$ cat config.mk
export PLATFORM = asap7
export DESIGN_NAME = uart_rx_framer
export DESIGN_NICKNAME = d
export VERILOG_FILES = /design/src/rtl/uart_rx_framer.sv
export SDC_FILE = /design/constraint.sdc
export NUM_CORES = 1
export LEC_CHECK = 0
export BUFFER_PORTS_ARGS = -buffer_cell BUFx2_ASAP7_75t_R
export CAP_MARGIN = 25
export CORE_UTILIZATION = 40
export CORNER = BC
export DETAILED_ROUTE_END_ITERATION = 8
export MAX_ROUTING_LAYER = M5
export PLACE_DENSITY = 0.59
export SYNTH_ARGS = -nofsm -noshare
export SYNTH_HDL_FRONTEND = slang
export SYNTH_SLANG_ARGS = --single-unit
$ cat constraint.sdc
# times in ps, capacitances in fF
create_clock -name clk_in -period 196 [get_ports clk_in]
set_input_delay 39.2 -clock clk_in [delete_from_list [all_inputs] [get_ports clk_in]]
set_output_delay 39.2 -clock clk_in [all_outputs]
set_load 3 [all_outputs]
$ cat src/rtl/uart_rx_framer.sv
// 8N1 UART receive framer: two-flop synchroniser, oversampled start-bit check,
// 3-sample majority vote per bit, and one-cycle data_rdy / frame_err strobes.
module uart_rx_framer #(
    parameter int CLK_FREQ   = 12000000,
    parameter int BAUD       = 9600,
    parameter int OVERSAMPLE = 16
) (
    input  logic       clk_in,
    input  logic       reset,
    input  logic       rx_i,
    output logic [7:0] data_o,
    output logic       data_rdy,
    output logic       frame_err,
    output logic       rx_busy_o
);

    localparam int DIV = CLK_FREQ / (BAUD * OVERSAMPLE);
    localparam int M   = OVERSAMPLE / 2;
    localparam int DW  = (DIV > 1) ? $clog2(DIV) : 1;
    localparam int SW  = $clog2(OVERSAMPLE);

    typedef enum logic [2:0] {
        IDLE,
        START,
        DATA,
        STOP,
        WAIT_HIGH
    } state_t;

    state_t          state_reg;
    logic [1:0]      sync_reg;
    logic [DW-1:0]   div_cnt_reg;
    logic [SW-1:0]   s_cnt_reg;
    logic [2:0]      bit_cnt_reg;
    logic [1:0]      vote_reg;
    logic [7:0]      shift_reg;
    logic [7:0]      data_reg;
    logic            data_rdy_reg;
    logic            frame_err_reg;

    logic rx_s;
    logic tick;
    logic majority;
    logic at_decide;
    logic at_wrap;

    assign rx_s      = sync_reg[1];
    assign tick      = (div_cnt_reg == DW'(DIV - 1));
    // The third vote is the live sample taken on the deciding tick itself.
    assign majority  = (vote_reg[0] & vote_reg[1]) | (vote_reg[0] & rx_s) | (vote_reg[1] & rx_s);
    assign at_decide = tick && (s_cnt_reg == SW'(M + 1));
    assign at_wrap   = tick && (s_cnt_reg == SW'(OVERSAMPLE - 1));

    assign data_o    = data_reg;
    assign data_rdy  = data_rdy_reg;
    assign frame_err = frame_err_reg;
    assign rx_busy_o = (state_reg != IDLE);

    always_ff @(posedge clk_in or negedge reset) begin
        if (!reset) begin
            state_reg     <= IDLE;
            sync_reg      <= 2'b11;
            div_cnt_reg   <= '0;
            s_cnt_reg     <= '0;
            bit_cnt_reg   <= '0;
            vote_reg      <= '0;
            shift_reg     <= '0;
            data_reg      <= '0;
            data_rdy_reg  <= 1'b0;
            frame_err_reg <= 1'b0;
        end else begin
            sync_reg      <= {sync_reg[0], rx_i};
            data_rdy_reg  <= 1'b0;
            frame_err_reg <= 1'b0;

            case (state_reg)
                IDLE: begin
                    // Holding the divider at zero aligns bit phase to the edge.
                    div_cnt_reg <= '0;
                    s_cnt_reg   <= '0;
                    if (!rx_s) begin
                        state_reg <= START;
                    end
                end

                WAIT_HIGH: begin
                    div_cnt_reg <= '0;
                    s_cnt_reg   <= '0;
                    if (rx_s) begin
                        state_reg <= IDLE;
                    end
                end

                default: begin
                    if (tick) begin
                        div_cnt_reg <= '0;
                        s_cnt_reg   <= at_wrap ? '0 : s_cnt_reg + 1'b1;
                        if (s_cnt_reg == SW'(M - 1)) begin
                            vote_reg[0] <= rx_s;
                        end
                        if (s_cnt_reg == SW'(M)) begin
                            vote_reg[1] <= rx_s;
                        end
                    end else begin
                        div_cnt_reg <= div_cnt_reg + 1'b1;
                    end

                    case (state_reg)
                        START: begin
                            if (at_decide && majority) begin
                                state_reg <= IDLE;
                            end else if (at_wrap) begin
                                state_reg   <= DATA;
                                bit_cnt_reg <= '0;
                            end
                        end
                        DATA: begin
                            if (at_decide) begin
                                shift_reg <= {majority, shift_reg[7:1]};
                            end
                            if (at_wrap) begin
                                if (bit_cnt_reg == 3'd7) begin
                                    state_reg <= STOP;
                                end
                                bit_cnt_reg <= bit_cnt_reg + 1'b1;
                            end
                        end
                        STOP: begin
                            // Leave at mid stop bit so a back-to-back start edge is caught.
                            if (at_decide) begin
                                if (majority) begin
                                    data_reg     <= shift_reg;
                                    data_rdy_reg <= 1'b1;
                                    state_reg    <= IDLE;
                                end else begin
                                    frame_err_reg <= 1'b1;
                                    state_reg     <= WAIT_HIGH;
                                end
                            end
                        end
                        default: begin
                            state_reg <= IDLE;
                        end
                    endcase
                end
            endcase
        end
    end

endmodule

==> results.md, run 1 <==
* Iteration-0 DRC Markers at 54
* Hold Vio Cnt, Final at 0
* Buf/Inv on CP at 1
* Clk root buf: BUFx2
* Pins Over Slew Limit at 0
* Top delay family on crit path: simple AND/OR/NAND/NOR gates
* Primary FF master, synth: DFFASRHQNx1
* Grt ovf at 0
* CTS tree: done
* Drc violations at 0
* Area contributors post-synth: DFFASRHQNx1 52%, AOI21x1 7.8%, AND2x2 7.4%, INVx1 4.1%, AND3x1 3.7%
* # diodes at 0
* Final period utilization at 98.66%
* IO buf count at 13
* DR vias at around 1900
* Number of synthesized register bits at 39
* Worst setup margin at 2.623 ps
* Share of layout cells above drive strength 1 at 32.58%
* FFs w/ async S/R, synth at 100.0%
* Share of the yosys chip area belonging to registers at 51.92%
* Yosys top cell by area: DFFASRHQNx1
* M4 wire len at 27 um
* Final setup violation count at 0
* Chip Width at ~10 um
* # H-tree levels at 2
* First-pass GRT wire length at 757 um
* Top cell by count, worst path: OR4x1
* Kind of critical path: register to register
* # rows at 30
* Synthesized area per cell at 0.1475 um^2
* Post-Syn Area at 28.48 um^2
* Final ANT Viol Nets at 0
* RSZ-0062 raised after global routing: yes
* R2R cell count at 6
* Clock edge transition at the registers on the reported setup and hold paths at ~26 ps
* Power Dens Cells at 10510 mW/mm^2
* Total Wirelength at approximately 430 um
* Crit path from: s_cnt_reg[0]
* Synth warn at 1
* Area Overhead vs Synth at 24.58%
* All-Layer GR Usage at 6.954%
* MaxCap Viol Count at 0
* Vias in the first global route at 1728
* Largest net degree at the start of global routing at 25
* Wl on M2 at 166 um
* Syn Inst Count at 193
* Sum of negative setup slack at 0 ps
* Required @ worst endpoint at 222 ps
* Peak supply drop at ~3000 uV
* Dpl cell area at 34.41 um^2
* Startpoint class of the critical path: register
* Die H at 10.44 um
* Fin area at roughly 35 um^2
* Worst-path maximum fanout at 7
* Worst slack at placement at 3.440 ps
* Status: complete, no violations
* Worst-Skew Late Latency at 39 ps
* DR WL M3 at ~230 um
* Longest Clk Path Bufs at 2
* Final Skew at 3.984 ps
* Distinct cells, synth at 28
* Most frequent cells after synthesis: 39 x DFFASRHQNx1, 27 x INVx1, 24 x AND2x2
* Initial Util at 42.00%
* CP max stage cell: DFFASRHQNx1
* CP max stage delay at roughly 52 ps
* Placer's final routability congestion estimate at 0.5175
* Slew HR at 73.29%
* I/O pin cnt at 14
* CTS buffer count at 5
* Worst path cell trace: BUFx6f > OR4x1 > OR3x2 > OR4x1 > AO21x1 > OAI21x1
* Final net count at 269
* Slew @ Worst Pin at 85.48 ps
* Clk sinks at 39
* CP Capture Type: register
* Fmax at 5171 MHz
* Dpl hpwl at roughly 330 um
* Via density at 5.752
* DR WL/cell at 1.312 um
* WHS at ~6.1 ps
* Top-count cell post-synth: DFFASRHQNx1
* Core Footprint at 67.80 um^2
* CP Depth at 6
* P_leak at 19.97 nW
* Tmin final at 193.4 ps
* Reg2reg start: s_cnt_reg[0]
* Hold Crit Class: primary input to async pin
* Die ar. at 108.9 um^2
* Worst EP arrival at 219 ps
* TritonRoute pass-1 iters at 2
* Post-synth top area share at 51.92%
==> final cells by class <==
class                   instances  area [um^2]
clock buffers                   7       0.7144
fillers                       394        32.32
well taps                      60        1.750
multi-input cells             116        12.04
inverters                      29        1.327
flip-flops and latches         39        14.78
tie cells                      39        1.706
clock inverters                 1      0.08748
repair buffers                 36        3.062
==> timing repair <==
action | in CTS | in global routing
hold buffers | 1 | 0
gates resized for setup | 0 | 1
pin swaps | 0 | 1
endpoints found under the hold margin | 1 | 0
setup buffers | 1 | 1
cloned | 0 | 0
setup endpoints to repair | 1 | 10
==> worst paths after layout <==
kind	endpoint	slack, ps
setup / recovery	bit_cnt_reg[2]	3
hold / removal	s_cnt_reg[1]	6
setup reg to reg	bit_cnt_reg[2]	3
hold reg to reg	sync_reg[1]	32
max in group asynchronous	bit_cnt_reg[0]	133
min in group clk_in	sync_reg[0]	8
==> cell families (layout without fill, tap and decap cells) <==
logic type | after synthesis | in the layout | synth area share, %
AO/OA/AOI/OAI | 40 | 40 | 15.51
XOR/XNOR | 4 | 4 | 2.253
adder cells (fa/ha/maj) | 1 | 1 | 0.4608
buffers and inverters | 37 | 73 | 7.322
flip-flops | 39 | 39 | 51.92
other | 1 | 39 | 0.1536
AND/OR/NAND/NOR | 71 | 71 | 22.38
==> routing by layer <==
| layer | part of all wire (%) | GRT usage, % |
|---|---|---|
| M2 | 39 | 11.89 |
| M3 | 53 | 10.80 |
| M4 | 6.3 | 1.774 |
| M5 | 1.9 | 1.576 |
| M6 | 0 | - |
| M7 | 0 | - |
==> layout by cell type, fill, tap and decap left out, drive strengths merged <==
cell       count
BUF           43
DFFASRHQN     39
TIEHI         39
INV           30
AND2          24
AOI21         19
AND3          12
OR3           11
NAND2          7
OA21           7
OR4            6
AO21           6
NOR2           5
OAI21          4
OR2            3
XOR2           3
AO32           2
MAJ            1
OR5            1
AND5           1
AND4           1
OA211          1
XNOR2          1
OAI22          1
==> power breakdown <==
| part | leakage (nW) | switching [mW] | internal [mW] |
|---|---|---|---|
| Combinational | 15.4 | 0.0133 | 0.00216 |
| Sequential | 4.01 | 0.000873 | 0.172 |
| Clock | 0.587 | 0.101 | 0.0837 |
| Total | 20.0 | 0.115 | 0.258 |
==> metrics by stage <==
stage	util, %	instances	power, mW
6_report	52.32	327	0.3729
3_5_place_dp	50.75	316	0.1941
3_3_place_gp	50.75	316	0.1939
5_1_grt	52.32	327	0.3856
4_1_cts	52.17	326	0.3770
2_1_floorplan	-	231	0.1864
Note: power is estimated with default switching activity, not from simulation.
==> run 2, diff against run 1 <==
- CORE_ASPECT_RATIO: not set -> 0.8
==> results.md, run 2 (same netlist as run 1, synthesis figures left out) <==
* Largest net degree at the start of global routing at 26
* Vias in the first global route at 1687
* TritonRoute pass-1 iters at 2
* Status: complete, no violations
* # diodes at 0
* IO buf count at 13
* Hold Crit Class: primary input to async pin
* Die ar. at around 110 um^2
* # H-tree levels at 2
* Clk sinks at 39
* Chip Width at 11.43 um
* All-Layer GR Usage at 7.168%
* CTS buffer count at 5
* Clk root buf: BUFx2
* Worst EP arrival at approximately 220 ps
* Core Footprint at 68.50 um^2
* CP max stage cell: DFFASRHQNx1
* Final ANT Viol Nets at 0
* Worst path cell trace: INVx1 > OR4x1 > OR3x1 > OR5x1 > BUFx6f > AND2x4 > AOI21x1
* Share of layout cells above drive strength 1 at 33.82%
* Slew HR at 71.09%
* Final Skew at ~3.3 ps
* Slew @ Worst Pin at 92.51 ps
* Placer's final routability congestion estimate at 0.5782
* CTS tree: done
* RSZ-0062 raised after global routing: yes
* Peak supply drop at ~3200 uV
* Placed cell count at 311
* Die H at 9.546 um
* Iteration-0 DRC Markers at 34
* Worst-Skew Late Latency at 39 ps
* Most frequent cells in the layout: 39 x DFFASRHQNx1, 39 x TIEHIx1, 27 x INVx1
* Fmax at 5157 MHz
* I/O pin cnt at 14
* Top Usage Layer GRT: M2
* Total power at 0.3720 mW
* Total Wirelength at 453 um
* M2 Track Usage GR at between 10 and 15%
* Area Overhead vs Synth at 26.37%
* Grt ovf at 0
* Worst-path maximum fanout at 9
* Top delay family on crit path: simple AND/OR/NAND/NOR gates
* P_leak at ~21 nW
* CP max stage delay at 46 ps
* Final period utilization at 98.93%
* Via density at 5.801
* Drc violations at 0
* Kind of critical path: register to register
* DR WL/cell at 1.390 um
* Power Dens Cells at 10340 mW/mm^2
* GR Util M4 at 1.733%
* Required @ worst endpoint at roughly 220 ps
* Dpl hpwl at around 330 um
* # rows at 27
* MaxCap Viol Count at 0
* Longest Clk Path Bufs at 2
* Pins Over Slew Limit at 0
* Buf/Inv on CP at 2
* Clock edge transition at the registers on the reported setup and hold paths at 26 ps
* Final setup violation count at 0
* DR vias at 1891
* CP Capture Type: register
* Tmin final at around 190 ps
* Startpoint class of the critical path: register
* Final net count at 274
* First-pass GRT wire length at 780 um
* Initial Util at 41.57%
* M3 usage at 8.921%
* Sum of negative setup slack at 0 ps
* Final core occ at 52.53%
* Non-filler instance count after layout at 326
* Hold Vio Cnt, Final at 0
run 2: changes by cell type in the layout (fill, tap and decap cells not counted), sizes merged:
| cell | change |
|---|---|
| INV | -1 |
| BUF | +6 |
run 2: path summary, 6_finish.rpt:
path	startpoint	endpoint	slack, ps	depth (start not counted)
max in group asynchronous	reset	shift_reg[2]	128	2
worst min-delay path	reset	shift_reg[3]	6	1
min in group clk_in	rx_i	sync_reg[0]	9	2
worst max-delay path	div_cnt_reg[4]	data_o[2]	2	7
worst max register to register	div_cnt_reg[4]	data_o[2]	2	7
worst min register to register	sync_reg[0]	sync_reg[1]	32	1
run 2: what timing repair did:
action,in CTS,in global routing
hold buffers,1,0
setup buffers,0,6
endpoints found under the setup margin,0,16
endpoints found under the hold margin,1,0
gates resized for setup,0,2
run 2: worst register-to-register path, stage delays in order, from the launching register on:
cell and delay, ps:
DFFASRHQNx1 46, INVx1 7, OR4x1 28, OR3x1 25, OR5x1 30, BUFx6f 20, AND2x4 17, AOI21x1 8
run 2: per-stage QoR:
stage                     setup WS, ps  hold WS, ps  cell area (um^2)
after floorplan                 -11.90        13.41             30.69
after global placement           4.109        31.61             34.50
after detailed placement         4.649        31.36             34.50
after CTS                       0.8780        7.811             35.36
after global routing            -3.317        6.299             35.98
final                            2.092        6.212             35.98
run 2: layout make-up:
cell class | instances | area (um^2)
sequential | 39 | 14.78
tap | 54 | 1.575
clock buffer | 8 | 0.7873
multi-input combinational | 116 | 12.13
timing repair buffer | 41 | 3.674
tie | 39 | 1.706
inverter | 29 | 1.327
fill | 363 | 32.51
run 2: layer usage:
metal	vias up	part of all wire (%)	wire (um)
M1	747	-	-
M2	1041	48	216
M3	88	42	190
M4	15	7.9	36
M5	0	2.2	10
M6	0	0	0
M7	-	0	0
run 2: report_power, final:
part	switching (mW)	internal (mW)
Sequential	0.000592	0.172
Clock	0.0956	0.0867
Combinational	0.0139	0.00311
==> run 3, diff against run 2 <==
- BUFFER_PORTS_ARGS: -buffer_cell BUFx2_ASAP7_75t_R -> -buffer_cell BUFx3_ASAP7_75t_R
- CAP_MARGIN: 25 -> 5
==> results.md, run 3 (same netlist as run 1, synthesis figures left out) <==
* Status: finished with violations
* Failing checks: negative setup slack
* Peak supply drop at roughly 2900 uV
* Crit path to: data_o[4]
* Vias in the first global route at 1700
* Fmax at 5051 MHz
* IO buf count at 13
* # rows at 27
* Area Overhead vs Synth at 23.76%
* Initial Util at 41.57%
* P_leak at 20.17 nW
* Placer's final routability congestion estimate at between 0.5 and 0.6
* Internal power at 0.2214 mW
* Reg2reg start: div_cnt_reg[4]
* Slew @ Worst Pin at 98.32 ps
* Hold Crit Class: primary input to async pin
* Die H at 9.546 um
* Worst EP arrival at 224 ps
* # H-tree levels at 2
* First-pass GRT wire length at 783 um
* Placed cell count at slightly above 300
* Dpl cell area at 34.48 um^2
* Tmin final at slightly below 200 ps
* WHS at 2.297 ps
* Worst setup margin at -1.976 ps
* Worst-Skew Late Latency at 39 ps
* Sum of negative setup slack at -6.866 ps
* Crit path from: div_cnt_reg[4]
* Net Switching at 0.1153 mW
* CTS buffer count at 5
* Fin area at 35.24 um^2
* Required @ worst endpoint at roughly 220 ps
* Clk root buf: BUFx2
* Iteration-0 DRC Markers at 45
* MaxCap Viol Count at 0
* Startpoint class of the critical path: register
* Final period utilization at 101.0%
* Total Wirelength at between 400 and 500 um
* Final ANT Viol Nets at 0
* Core Footprint at 68.50 um^2
* Final Skew at 3.393 ps
* Clock edge transition at the registers on the reported setup and hold paths at 27 ps
* Final net count at 267
* Final setup violation count at 4
* Die ar. at 109.1 um^2
* Chip Width at 11.43 um
* Clk sinks at 39
* Kind of critical path: register to register
* Hold Vio Cnt, Final at 0
* Clk pwr share at 43.9%
* Switching part of the total at 34.24%
* CP Capture Type: register
* CTS tree: done
* Longest Clk Path Bufs at 2
* Power Dens Cells at 9554 mW/mm^2
* Via density at 5.809
* Postcts setup bufs at 0
* Flop pwr share at 51.3%
* R2R cell count at 7
* Non-filler instance count after layout at 319
* RSZ-0062 raised after global routing: yes
* Grt ovf at 0
* # diodes at 0
* Filler instances at 374
* Dpl hpwl at approximately 330 um
* Slew HR at between 60% and 70%
* Drc violations at 0
* Largest net degree at the start of global routing at 40
* Worst slack at placement at approximately 4.7 ps
* FF-to-FF End: data_o[4]
* Most frequent cells in the layout: 39 x DFFASRHQNx1, 39 x TIEHIx1, 30 x BUFx3
* Setup slack, reg-to-reg at -2 ps
* DR WL/cell at 1.439 um
* All-Layer GR Usage at under 10%
* I/O pin cnt at 14
* DR vias at 1853
* TritonRoute pass-1 iters at 2
* Comb power frac at 4.8%
* Share of layout cells above drive strength 1 at 32.08%
* Worst-path maximum fanout at 9
* Pins Over Slew Limit at 0
run 3: cell count changes in the layout (fill, tap and decap cells not counted):
cell    delta
INVx3      +2
BUFx3      +8
BUFx6f     -2
BUFx2     -13
BUFx8      -2
run 3: metal layers:
metal  vias up  GRT usage, %  wire (um)
M1         733             -          -
M2        1039         14.98        219
M3          67         9.125        198
M4          14         1.733         29
M5           0         1.776         11
M6           0             -          0
M7           -             -          0
run 3: area by class of cell:
| type | instances | area (um^2) | share of cell area, % |
|---|---|---|---|
| Sequential cell | 39 | 14.78 | 41.95 |
| Tie cell | 39 | 1.706 | 4.841 |
| Multi-Input combinational cell | 116 | 12.13 | 34.42 |
| Inverter | 29 | 1.327 | 3.765 |
| Timing Repair Buffer | 34 | 3.135 | 8.895 |
| Clock buffer | 6 | 0.4374 | 1.241 |
| Tap cell | 54 | 1.575 | 4.468 |
| Clock inverter | 2 | 0.1458 | 0.4137 |
run 3: worst min-delay path by stage:
stage	from	slack (ps)	to
6_report	reset	2	data_o[3]
5_1_grt	rx_i	6	sync_reg[0]
4_1_cts	rx_i	7	sync_reg[0]
3_5_place_dp	sync_reg[0]	31	sync_reg[1]
3_3_place_gp	sync_reg[0]	31	sync_reg[1]
2_1_floorplan	reset	13	sync_reg[0]
run 3: per-stage QoR:
step / power, mW / utilization [%]
5_1_grt: 0.3498 / 51.45
2_1_floorplan: 0.1864 / -
3_5_place_dp: 0.1942 / 50.34
4_1_cts: 0.3400 / 51.30
6_report: 0.3367 / 51.45
3_3_place_gp: 0.1942 / 50.34
run 3: worst max-delay path, stage by stage, from the launching register on:
cell and delay [ps]:
DFFASRHQNx1 46, INVx1 8, OR4x1 28, OR3x1 25
OR5x1 30, BUFx6f 18, AND2x4 18, AOI21x1 8
run 3: power by group through the flow:
stage | Combinational (mW) | Sequential, mW | Clock (mW)
floorplan | 0.00753 | 0.179 | 0
global placement | 0.0155 | 0.179 | 0
global route | 0.0176 | 0.173 | 0.159
CTS | 0.0161 | 0.173 | 0.151
detailed placement | 0.0156 | 0.179 | 0
finish | 0.0161 | 0.173 | 0.148
run 3: what timing repair did:
action,CTS,global route
resized for setup,0,2
endpoints found under the hold margin,1,0
hold buffers,1,0
endpoints found under the setup margin,0,12
